File: config.mk
export PLATFORM = ihp-sg13g2
export DESIGN_NAME = full_adder_cell
export DESIGN_NICKNAME = d
export VERILOG_FILES = /design/src/rtl/full_adder_cell.sv
export SDC_FILE = /design/constraint.sdc
export NUM_CORES = 1
export LEC_CHECK = 0
export BUFFER_PORTS_ARGS = -buffer_cell sg13g2_buf_1
export CAP_MARGIN = 30
export CELL_PAD_IN_SITES_DETAIL_PLACEMENT = 0
export CELL_PAD_IN_SITES_GLOBAL_PLACEMENT = 1
export CORE_AREA = 17 17 80 83
export CTS_CLUSTER_SIZE = 5
export DETAILED_ROUTE_END_ITERATION = 12
export DIE_AREA = 0 0 97 100
export PLACE_DENSITY = 0.38
export SLEW_MARGIN = 20
export SYNTH_ARGS = -nofsm -noshare
export SYNTH_HDL_FRONTEND = slang
export SYNTH_SLANG_ARGS = --single-unit
export TNS_END_PERCENT = 50
File: constraint.sdc
create_clock -name clk -period 0.89 [get_ports clk]
set_clock_uncertainty 0.15 [all_clocks]
set_input_delay 0.089 -clock clk [delete_from_list [all_inputs] [get_ports clk]]
set_output_delay 0.089 -clock clk [all_outputs]
set_load 0.005 [all_outputs]
File: src/rtl/full_adder_cell.sv
// 1-bit full adder slice for the ripple-carry parallel_adder.
// Provides a combinational sum/carry, a generate/propagate pair, optional registered copies and a redundant self-check.
module full_adder_cell #(
  parameter int REG_OUT = 1,
  parameter int SELFCHK = 1
) (
  input  logic clk,
  input  logic rst,
  input  logic a,
  input  logic b,
  input  logic cin,
  input  logic en,
  output logic sum,
  output logic cout,
  output logic g,
  output logic p,
  output logic sum_q,
  output logic cout_q,
  output logic err
);

  // Zero-latency path used by the ripple chain; independent of clk/rst/en.
  assign g    = a & b;
  assign p    = a ^ b;
  assign sum  = p ^ cin;
  assign cout = g | (cin & p);

  generate
    if (REG_OUT != 0) begin : g_reg
      always_ff @(posedge clk) begin
        if (rst) begin
          sum_q  <= 1'b0;
          cout_q <= 1'b0;
        end else if (en) begin
          sum_q  <= sum;
          cout_q <= cout;
        end
      end
    end else begin : g_noreg
      assign sum_q  = 1'b0;
      assign cout_q = 1'b0;
    end
  endgenerate

  generate
    if (SELFCHK != 0) begin : g_chk
      logic [1:0] tt;

      // Independent truth-table implementation, {cout,sum} indexed by {a,b,cin}.
      always_comb begin
        tt = '0;
        case ({a, b, cin})
          3'b000:  tt = 2'b00;
          3'b001:  tt = 2'b01;
          3'b010:  tt = 2'b01;
          3'b011:  tt = 2'b10;
          3'b100:  tt = 2'b01;
          3'b101:  tt = 2'b10;
          3'b110:  tt = 2'b10;
          3'b111:  tt = 2'b11;
          default: tt = '0;
        endcase
      end

      always_ff @(posedge clk) begin
        if (rst) begin
          err <= 1'b0;
        end else if (tt != {cout, sum}) begin
          err <= 1'b1;
        end
      end
    end else begin : g_nochk
      assign err = 1'b0;
    end
  endgenerate

endmodule

After elaboration in Yosys (flattened, before gate mapping)
Memory sizes are Yosys's and may differ from the RTL's.
Index checks and enable logic that the tools add are counted.
{"block": "classes", "eq_ne": 1, "bitwise_logic": 5}
{"op": "AND 1 bit", "count": 2}
{"op": "inequality test 2 bit", "count": 1}
{"op": "XOR 1 bit", "count": 2}
{"op": "OR 1 bit", "count": 1}
{"block": "word_totals", "register_bits": 3, "mem_bits_ro": 16, "input_bits": 6, "out_inout_bits": 7, "elab_cells": 10, "n_memories": 1}
{"memory": "(no name shown)", "depth": 8, "width": 2, "rd": 1, "rd_clocked_by_memory_dff": 0, "wr": 0, "line_no": "52", "rtl": "case ({a, b, cin})"}

Longest topological paths before layout
Gate-level depths: netlist of the first run.
{"block": "logic_depth", "word_depth": 4, "depth_mapped": 3, "depth_no_buf": 3}

Least setup slack after synthesis of the first run
Ideal clock, no wire load.
{"block": "synth_path", "path_kind": "input-to-reg", "start": "in a", "end": "reg sum_q", "setup_ns": 0.121, "arrival_ns": 0.411, "t_required_ns": 0.619, "slack_ns": 0.209, "cell_stages": 3, "path_buffers": 0, "path_cell_list": "xnor2_1 or4_1 nand3_1"}
{"block": "synth_via", "elab_chain_cells": 2}
{"element": "start, declared", "line_no": "9", "rtl": "input logic a,"}
{"element": "XOR 1 bit", "line_no": "24", "rtl": "assign p = a ^ b;"}
{"element": "XOR 1 bit", "line_no": "25", "rtl": "assign sum = p ^ cin;"}
{"element": "end signal, assigned", "line_no": "35", "rtl": "sum_q <= sum;"}
{"element": "end, declared", "line_no": "17", "rtl": "output logic sum_q,"}
Every way passes these cells.
A chain may end at the register's enable or synchronous reset.

Worst setup path in the final report of the first run
{"block": "layout_path", "start": "in a", "end": "out sum"}
{"block": "layout_via", "elab_chain_cells": 2}
{"element": "XOR 1 bit", "line_no": "24"}
{"element": "XOR 1 bit", "line_no": "25"}
{"element": "end, declared", "line_no": "13", "rtl": "output logic sum,"}
Every way passes these cells.

==> metrics, run 1 <==
crit path buf inv count=2; xor/xnor cell area share of the yosys netlist=11.1%; I/O pins=13; Slew Limit Fails=0; gp weighted congestion=approximately 0.47; count leader, synth=inv_1; GRT Overall Usage=1.45%; max-cap violation count=0; share of layout cells above drive strength 1=8.82%; CTS tree=built; post-synthesis compound-gate area fraction=10.4%; first-pass GRT wire length=1230 um; RSZ-0062 raised after global routing=no; CTS Sinks=2; initial antenna violation count=0; Synth warnings=1; synthesized cell area=261 um^2; Via Count=151; Max stage delay on crit path=between 0.15 and 0.2 ns; VDD IR-drop max=between 0.9 and 1 mV; vias in the first global route=182; row count=16; outcome=completed; clk slew on worst S/H paths=0.02 ns; Yosys top cell area share=between 30% and 40%; Setup Viol. Count Final=0; DR DRC count=0; ranking of synthesized cells by area=dfrbpq_1 38%, xnor2_1 11%, nand3_1 6.9%; Diodes inserted=0; FF+latch count, synth=2; CORE AREA=between 3000 and 4000 um^2; HP Class=input port to register; filler instances=298; post-synthesis sequential area ratio=37.5%; area leader, netlist=dfrbpq_1; Buffers on Ports=11; Cells after Synth=20; syn_area_per_cell=13.1 um^2; CTS Buf Count=3; Die H=100 um; hold buffer count at CTS=0; leakage=0.211 uW; largest net degree at the start of global routing=5; CP Max Fanout=4; Worst-Margin Slew=approximately 0.17 ns; Initial Utilization=6.92%; WL/cell=22.4 um; CTS H-tree depth=1; clk buf depth=2; Antenna Nets Post-Route=0; die width=97 um; design area=approximately 370 um^2; mux contribution to synthesized area=0%; Post-CTS Setup Bufs=0; most used flip-flop cell after synthesis=dfrbpq_1; Routed WL=762 um; Netlist cell types=14; Initial DRT Pass Iterations=2; CTS resizes=0; Tcrit/Tclk final=approximately nine tenths; Finished Core Util=9.76%; GRT overflow=0; clock period minus final worst setup slack=0.797 ns; nature of the critical path startpoint=input port; WP data arrival=0.56 ns; max_slew headroom=about 93%; Worst-Skew Late Latency=0.13 ns; Setup TNS Final=0 ns; max-fanout violation count=0; Layout Area Growth over Synthesis=41.0%; CP Class=input port to output port; TAP cells=0; die area=9700 um^2; worst path cell trace=buf_1, xnor2_1, xnor2_1, buf_1; Crit path max-delay family=XOR/XNOR gates; pwr/cell area=roughly 740 nW/um^2; worst path required time=between 0.6 and 0.7 ns; crit path capture type=output port; Slowest-stage cell, CP=xnor2_1; clock root buffer=buf_2; top post-synthesis cells by count=3 x inv_1, 2 x dfrbpq_1, 2 x nand3_1, 2 x o21ai_1, 2 x xnor2_1; Iter 0 DRT Violations=1; Placed Area=341 um^2; main combinational cell family by area after synthesis=simple AND/OR/NAND/NOR gates; vias per cell=4.44; area share of and/or/nand/nor cells after synthesis=26.4%; final hold viol count=0; Layout Nets=42; Final HPWL DP=around 660 um; Fmax=1260 MHz
-- sequential cells by signal, indices dropped and copies added, names as in the netlist --
| register | cells |
|---|---|
| cout_q | 1 |
| sum_q | 1 |
-- per-layer routing --
layer	track usage [%]	part of all wire (%)	wire [um]	vias to the layer above
Metal2	4.26	49	375	60
Metal5	0	0	0	-
Metal1	-	-	-	91
Metal4	0	0	0	0
Metal3	1.90	51	386	0
-- through the flow --
| stage | power (uW) | setup slack (ns) | std cells | hold WS (ns) |
|---|---|---|---|---|
| 2_1_floorplan | 154 | 0.209 | 21 | 0.0615 |
| 3_3_place_gp | 179 | 0.0728 | 31 | 0.170 |
| 3_5_place_dp | 178 | 0.0633 | 31 | 0.166 |
| 4_1_cts | 278 | 0.0784 | 34 | 0.0301 |
| 5_1_grt | 294 | 0.0245 | 34 | 0.0554 |
| 6_report | 273 | 0.0933 | 34 | 0.0279 |
-- area by class of cell --
cell class              count  area [um^2]  share of cell area, %
multi-input cells          12          125                   34.0
flip-flops and latches      2         98.0                   26.6
repair buffers             11         79.8                   21.7
clock buffers               3         27.2                   7.39
tie cells                   3         21.8                   5.91
inverters                   3         16.3                   4.43
-- cell usage in the layout, fill, tap and decap left out, drive strengths merged, types with 2 or more instances in the layout --
cell,synthesis,layout
tiehi,1,2
xnor2,2,2
o21ai,2,2
inv,3,3
dfrbpq,2,2
nand3,2,2
buf,1,14
-- worst paths after layout --
check | slack [ns] | startpoint | cells past startpoint | end
min | 0.03 | rst | 4 | cout_q$_SDFFE_PP0P_
max | 0.09 | a | 4 | sum
max reg2reg | 0.30 | cout_q$_SDFFE_PP0P_ | 2 | cout_q$_SDFFE_PP0P_
min reg2reg | 0.17 | sum_q$_SDFFE_PP0P_ | 2 | sum_q$_SDFFE_PP0P_
-- worst min-delay path: stages --
cell	delay (ns)
buf_1	0.06
inv_1	0.05
o21ai_1	0.04
a21oi_1	0.03
-- logic make-up after synthesis --
group | after synthesis
simple gates | 7
buf+inv | 4
compound gates | 3
xor+xnor | 2
flops | 2
other cells | 2
-- report_power, final --
part / total [uW] / internal (uW) / switching, uW
registers: 132 / 130 / 2.08
clock network: 97.7 / 65.3 / 32.2
logic: 43.0 / 19.4 / 23.6
total: 273 / 215 / 57.9
Power figures use the tool's default switching activity.
==> run 2: changes to the inputs <==
- CTS_CLUSTER_DIAMETER: not set -> 120
- clock period: 0.89 -> 0.8 ns (I/O delays scaled with it)
==> metrics, run 2 (synthesis gave the netlist of run 1 again) <==
outcome=completed (unchanged); Initial DRT Pass Iterations=2 (unchanged); max-fanout violation count=0 (unchanged); CORE AREA=3770 um^2 (unchanged); initial antenna violation count=0 (unchanged); CTS Buf Count=3 (unchanged); Iter 0 DRT Violations=1 (unchanged); vias per cell=4.35 (was 4.44); largest net degree at the start of global routing=5 (unchanged); WP data arrival=0.52 ns (was 0.56 ns); Die H=100 um (unchanged); WL/cell=20.7 um (was 22.4 um); final hold viol count=0 (unchanged); Routed WL=765 um (was 762 um); CP Max Fanout=4 (unchanged); Reg power frac=47.8% (was 48.4%); Setup TNS Final=0 ns (unchanged); P_int=243 uW (was 215 uW); Reg2Reg Setup Slack=0.22 ns (was 0.30 ns); Clk network pwr share=35.0% (was 35.8%); worst path required time=0.57 ns (was 0.65 ns); Hold EP=cout_q$_SDFFE_PP0P_ (unchanged); FF-to-FF path depth=2 (unchanged); HP Class=input port to register (unchanged); row count=16 (unchanged); leakage=0.210 uW (was 0.211 uW); largest registers=cout_q (1), sum_q (1) (unchanged); CTS tree=built (unchanged); Metal2 Routed Length=369 um (was 375 um); Post-CTS Setup Bufs=0 (unchanged); clk slew on worst S/H paths=0.02 ns (about the same); Fmax=1330 MHz; Worst-Skew Late Latency=0.13 ns (about the same); Setup Viol. Count Final=0 (unchanged); Non-Filler Instances=37 (was 34); crit path capture type=output port (unchanged); max_slew headroom=93.6% (was 93.2%); Worst-Margin Slew=0.161 ns (was 0.170 ns); design area=392 um^2 (was 368 um^2); worst hold start=rst (unchanged); Crit path max-delay family=XOR/XNOR gates (unchanged); GRT overflow=0 (unchanged); GRT Overall Usage=1.42% (was 1.45%); Slew Limit Fails=0 (unchanged); number of gates on the worst path with buffers counted=4 (unchanged); clk buf depth=2 (unchanged); RSZ-0062 raised after global routing=yes (was no); die area=9700 um^2 (unchanged); most common cell after layout, fill and taps aside=buf_1 (unchanged); Max stage delay on crit path=0.16 ns (was 0.17 ns); CTS H-tree depth=1 (unchanged); Via Count=161 (was 151); Layout Area Growth over Synthesis=50.0% (was 41.0%); Worst Hold Depth=4 (unchanged); R2R Path End=cout_q$_SDFFE_PP0P_ (unchanged); max-cap violation count=0 (unchanged); worst flop-to-flop path startpoint=cout_q$_SDFFE_PP0P_ (unchanged); Tcrit/Tclk final=94.2%; Metal4 Wirelength=0 um (unchanged); dpl ws=0.00588 ns (was 0.0633 ns); Buffers on Ports=11 (unchanged); Sw Ratio=21.0% (was 21.2%); Placed Cells=34 (was 31); clock root buffer=buf_2 (unchanged); CTS Sinks=2 (unchanged); die width=97 um (unchanged); Metal3 routed WL=395 um (was 386 um); Slowest-stage cell, CP=xnor2_1 (unchanged); Diodes inserted=0 (unchanged); VDD IR-drop max=0.815 mV (was 0.987 mV); worst path cell trace=buf_1, xnor2_1, xnor2_1, buf_1 (unchanged); DR DRC count=0 (unchanged); gp weighted congestion=0.475 (about the same); Final HPWL DP=679 um (was 664 um); Initial Utilization=6.92% (unchanged); nature of the critical path startpoint=input port (unchanged); first-pass GRT wire length=1230 um (unchanged); Layout Nets=45 (was 42); most frequent cells in the layout=13 x buf_1, 4 x buf_2, 3 x inv_1 (was 11 x buf_1, 3 x inv_1, 3 x buf_2); clock period minus final worst setup slack=0.753 ns; TAP cells=0 (unchanged); Antenna Nets Post-Route=0 (unchanged); Finished Core Util=10.4% (was 9.76%); pwr/cell area=784 nW/um^2 (was 741 nW/um^2); worst setup margin=0.0466 ns (was 0.0933 ns); Placed Area=363 um^2 (was 341 um^2); Comb pwr share=17.2% (was 15.8%); share of layout cells above drive strength 1=10.8% (was 8.82%); sw power=64.7 uW (was 57.9 uW); I/O pins=13 (unchanged); vias in the first global route=212 (was 182); CP Class=input port to output port (unchanged); crit path buf inv count=2 (unchanged)
[run 2: changes by cell type in the layout (fill, tap and decap cells not counted), sizes merged]
cell	delta
buf	+3
[run 2: layer usage]
layer | share of wire, % | up-vias | global-route usage (%)
Metal5 | 0 | - | 0
Metal1 | - | 96 | -
Metal3 | 52 | 0 | 1.97
Metal4 | 0 | 0 | 0
Metal2 | 48 | 65 | 4.00
[run 2: what timing repair did]
action | CTS | global route
endpoints found under the setup margin | 0 | 2
resized for setup | 0 | 1
hold buffers | 0 | 0
[run 2: how the worst max path moves through the flow]
stage,from,to,slack [ns]
global placement,a,sum_q$_SDFFE_PP0P_,0.02
finish,a,sum,0.05
CTS,a,sum,0.03
detailed placement,a,sum_q$_SDFFE_PP0P_,0.006
global route,b,cout,-0.007
floorplan,a,sum_q$_SDFFE_PP0P_,0.13
[run 2: cell type report]
cell class                      count  area, um^2
Fill cell                         300        3380
Multi-Input combinational cell     12         125
Timing Repair Buffer               14         103
Sequential cell                     2        98.0
Clock buffer                        3        27.2
Tie cell                            3        21.8
Inverter                            3        16.3
[run 2: worst register-to-register path: stages (launching register included)]
cell	delay, ns
dfrbpq_1	0.18
o21ai_1	0.06
a21oi_1	0.07
[run 2: through the flow]
stage / power, uW / hold slack (ns)
floorplan: 171 / 0.0525
global placement: 203 / 0.168
detailed placement: 203 / 0.160
CTS: 313 / 0.0258
global route: 334 / 0.0587
finish: 307 / 0.0241
[run 2: power groups by stage]
stage | combinational [uW] | sequential [uW] | clock [uW]
2_1_floorplan | 23.0 | 148 | 0
3_3_place_gp | 54.4 | 148 | 0
3_5_place_dp | 54.4 | 148 | 0
4_1_cts | 54.6 | 147 | 111
5_1_grt | 62.8 | 148 | 123
6_report | 53.0 | 147 | 108
==> run 3: changes to the inputs <==
- ABC_AREA: not set -> 1
- CTS_BUF_LIST: not set -> sg13g2_buf_4 sg13g2_buf_8
- PLACE_DENSITY: 0.38 -> 0.39
- RECOVER_POWER: not set -> 50
==> metrics, run 3 <==
outcome=complete, but fails checks (was completed); failing checks=hold timing; GRT Overall Usage=1.21% (was 1.42%); CORE AREA=3770 um^2 (unchanged); Routed WL=724 um (was 765 um); Buffers on Ports=11 (unchanged); GRT overflow=0 (unchanged); filler instances=300 (unchanged); max-fanout violation count=0 (unchanged); Crit path max-delay family=buffers and inverters (was XOR/XNOR gates); vias per cell=3.61 (was 4.35); most frequent cells in the layout=11 x buf_1, 7 x inv_1, 3 x buf_4 (was 13 x buf_1, 4 x buf_2, 3 x inv_1); pwr/cell area=883 nW/um^2 (was 784 nW/um^2); Die H=100 um (unchanged); CP Class=input port to register (was input port to output port); top post-synthesis cells by count=7 x inv_1, 2 x a21oi_1, 2 x dfrbpq_1, 2 x nand2_1, 2 x o21ai_1 (was 3 x inv_1, 2 x dfrbpq_1, 2 x nand3_1, 2 x o21ai_1, 2 x xnor2_1); Setup Viol. Count Final=0 (unchanged); RSZ-0062 raised after global routing=no (was yes); most used flip-flop cell after synthesis=dfrbpq_1 (unchanged); Yosys top cell area share=36.0% (was 37.5%); initial antenna violation count=0 (unchanged); TAP cells=0 (unchanged); Slowest-stage cell, CP=dlygate4sd3_1 (was xnor2_1); final hold viol count=2 (was 0); post-synthesis sequential area ratio=36.0% (was 37.5%); clock period minus final worst setup slack=0.772 ns (was 0.753 ns); Via Count=137 (was 161); Fmax=1300 MHz (was 1330 MHz); Max stage delay on crit path=0.41 ns (was 0.16 ns); WP data arrival=0.65 ns (was 0.52 ns); CTS H-tree depth=1 (unchanged); die width=97 um (unchanged); area leader, netlist=dfrbpq_1 (unchanged); Initial DRT Pass Iterations=2 (unchanged); Layout Area Growth over Synthesis=53.3% (was 50.0%); crit path buf inv count=2 (unchanged); largest net degree at the start of global routing=4 (was 5); Antenna Nets Post-Route=0 (unchanged); clk slew on worst S/H paths=0.02 ns (about the same); ranking of synthesized cells by area=dfrbpq_1 36%, inv_1 14%, a21oi_1 6.7% (was dfrbpq_1 38%, xnor2_1 11%, nand3_1 6.9%); WL/cell=19.1 um (was 20.7 um); VDD IR-drop max=3.08 mV (was 0.815 mV); first-pass GRT wire length=1090 um (was 1230 um); Cells after Synth=23 (was 20); CP Max Fanout=3 (was 4); crit path capture type=register (was output port); worst path cell trace=buf_1, dlygate4sd3_1, a21oi_1 (was buf_1, xnor2_1, xnor2_1, buf_1); Layout Nets=46 (was 45); I/O pins=13 (unchanged); Iter 0 DRT Violations=1 (unchanged); worst path required time=0.67 ns (was 0.57 ns); Worst Hold Depth=4 (unchanged); number of gates on the worst path with buffers counted=3 (was 4); Setup TNS Final=0 ns (unchanged); max_slew headroom=95.3% (was 93.6%); DR DRC count=0 (unchanged); Worst-Skew Late Latency=0.15 ns (was 0.13 ns); Netlist cell types=13 (was 14); HP Class=input port to register (unchanged); syn_area_per_cell=11.8 um^2 (was 13.1 um^2); Worst-Margin Slew=0.117 ns (was 0.161 ns); largest registers=cout_q (1), sum_q (1) (unchanged); vias in the first global route=157 (was 212); Post-CTS Setup Bufs=0 (unchanged); count leader, synth=inv_1 (unchanged); Slew Limit Fails=0 (unchanged); FF+latch count, synth=2 (unchanged); hold buffer count at CTS=2 (was 0); gp weighted congestion=0.446 (was 0.475); share of layout cells above drive strength 1=18.4% (was 10.8%); row count=16 (unchanged); nature of the critical path startpoint=input port (unchanged); Initial Utilization=7.21% (was 6.92%); clk buf depth=2 (unchanged); FF-to-FF path depth=2 (unchanged); Tcrit/Tclk final=96.4% (was 94.2%); CTS Buf Count=3 (unchanged); Fin Hold WS=-0.0209 ns (was 0.0241 ns); Diodes inserted=0 (unchanged); synthesized cell area=272 um^2 (was 261 um^2); Synth warnings=1 (unchanged); leakage=0.208 uW (was 0.210 uW); clock root buffer=buf_4 (was buf_2); die area=9700 um^2 (unchanged); CTS tree=built (unchanged); CTS Sinks=2 (unchanged); max-cap violation count=0 (unchanged); most common cell after layout, fill and taps aside=buf_1 (unchanged)
[run 3: cell types whose count changed in the layout (fill, tap and decap cells not counted), moves of 2 or more]
cell	change
buf_4	+3
buf_2	-4
a21oi_2	+2
inv_1	+4
nand2_1	+2
buf_1	-2
[run 3: final cells by class]
class                      count  area, um^2  area share, %
sequential                     2        98.0           23.5
clock buffer                   3        43.5           10.4
tie                            3        21.8           5.22
multi-input combinational     11         120           28.7
inverter                       7        38.1           9.13
timing repair buffer          12        96.2           23.0
[run 3: path summary, 6_finish.rpt]
| check | from | endpoint | slack [ns] |
|---|---|---|---|
| setup reg to reg | sum_q$_SDFFE_PP0P_ | sum_q$_SDFFE_PP0P_ | 0.21 |
| setup / recovery | en | cout_q$_SDFFE_PP0P_ | 0.03 |
| hold / removal | rst | cout_q$_SDFFE_PP0P_ | -0.02 |
| hold reg to reg | cout_q$_SDFFE_PP0P_ | cout_q$_SDFFE_PP0P_ | 0.16 |
[run 3: cell families (layout without fill, tap and decap cells)]
logic type	count (synthesis)	after routing	synth area share (%)
xor gates and xnor gates	1	1	5.33
and+or+nand+nor	5	5	18.0
buffers and inverters	8	22	16.7
DFF	2	2	36.0
AOI/OAI and AO/OA	5	5	18.7
other	2	3	5.33
[run 3: report_power, final]
group / internal (uW) / total [uW] / switching (uW)
combinational: 24.4 / 53.6 / 29.2
clock: 135 / 169 / 33.4
sequential: 144 / 146 / 2.01
[run 3: what timing repair did]
action / CTS / global route
endpoints found under the hold margin: 2 / 1
resized for setup: 0 / 1
endpoints found under the setup margin: 0 / 2
[run 3: worst min-delay path, delay by kind of cell]
family / cells / cell delay [ns]
buffers and inverters: 2 / 0.09
AO/OA/AOI/OAI: 2 / 0.07
[run 3: per-layer routing]
| layer | vias to the layer above | wire, um | global-route usage (%) | share of wire (%) |
|---|---|---|---|---|
| Metal1 | 96 | - | - | - |
| Metal2 | 41 | 463 | 3.41 | 64 |
| Metal3 | 0 | 261 | 1.71 | 36 |
| Metal4 | 0 | 0 | 0 | 0 |
| Metal5 | - | 0 | 0 | 0 |
[run 3: per-stage QoR]
stage / instances / util (%) / setup WS, ns / total power (uW) / area (um^2)
3_5_place_dp: 34 / 9.33 / 0.0505 / 199 / 352
5_1_grt: 38 / 11.1 / 0.00223 / 392 / 417
6_report: 38 / 11.1 / 0.0284 / 369 / 417
3_3_place_gp: 34 / 9.33 / 0.0527 / 199 / 352
2_1_floorplan: 24 / - / 0.210 / 173 / 279
4_1_cts: 39 / 11.3 / 0.0215 / 377 / 428
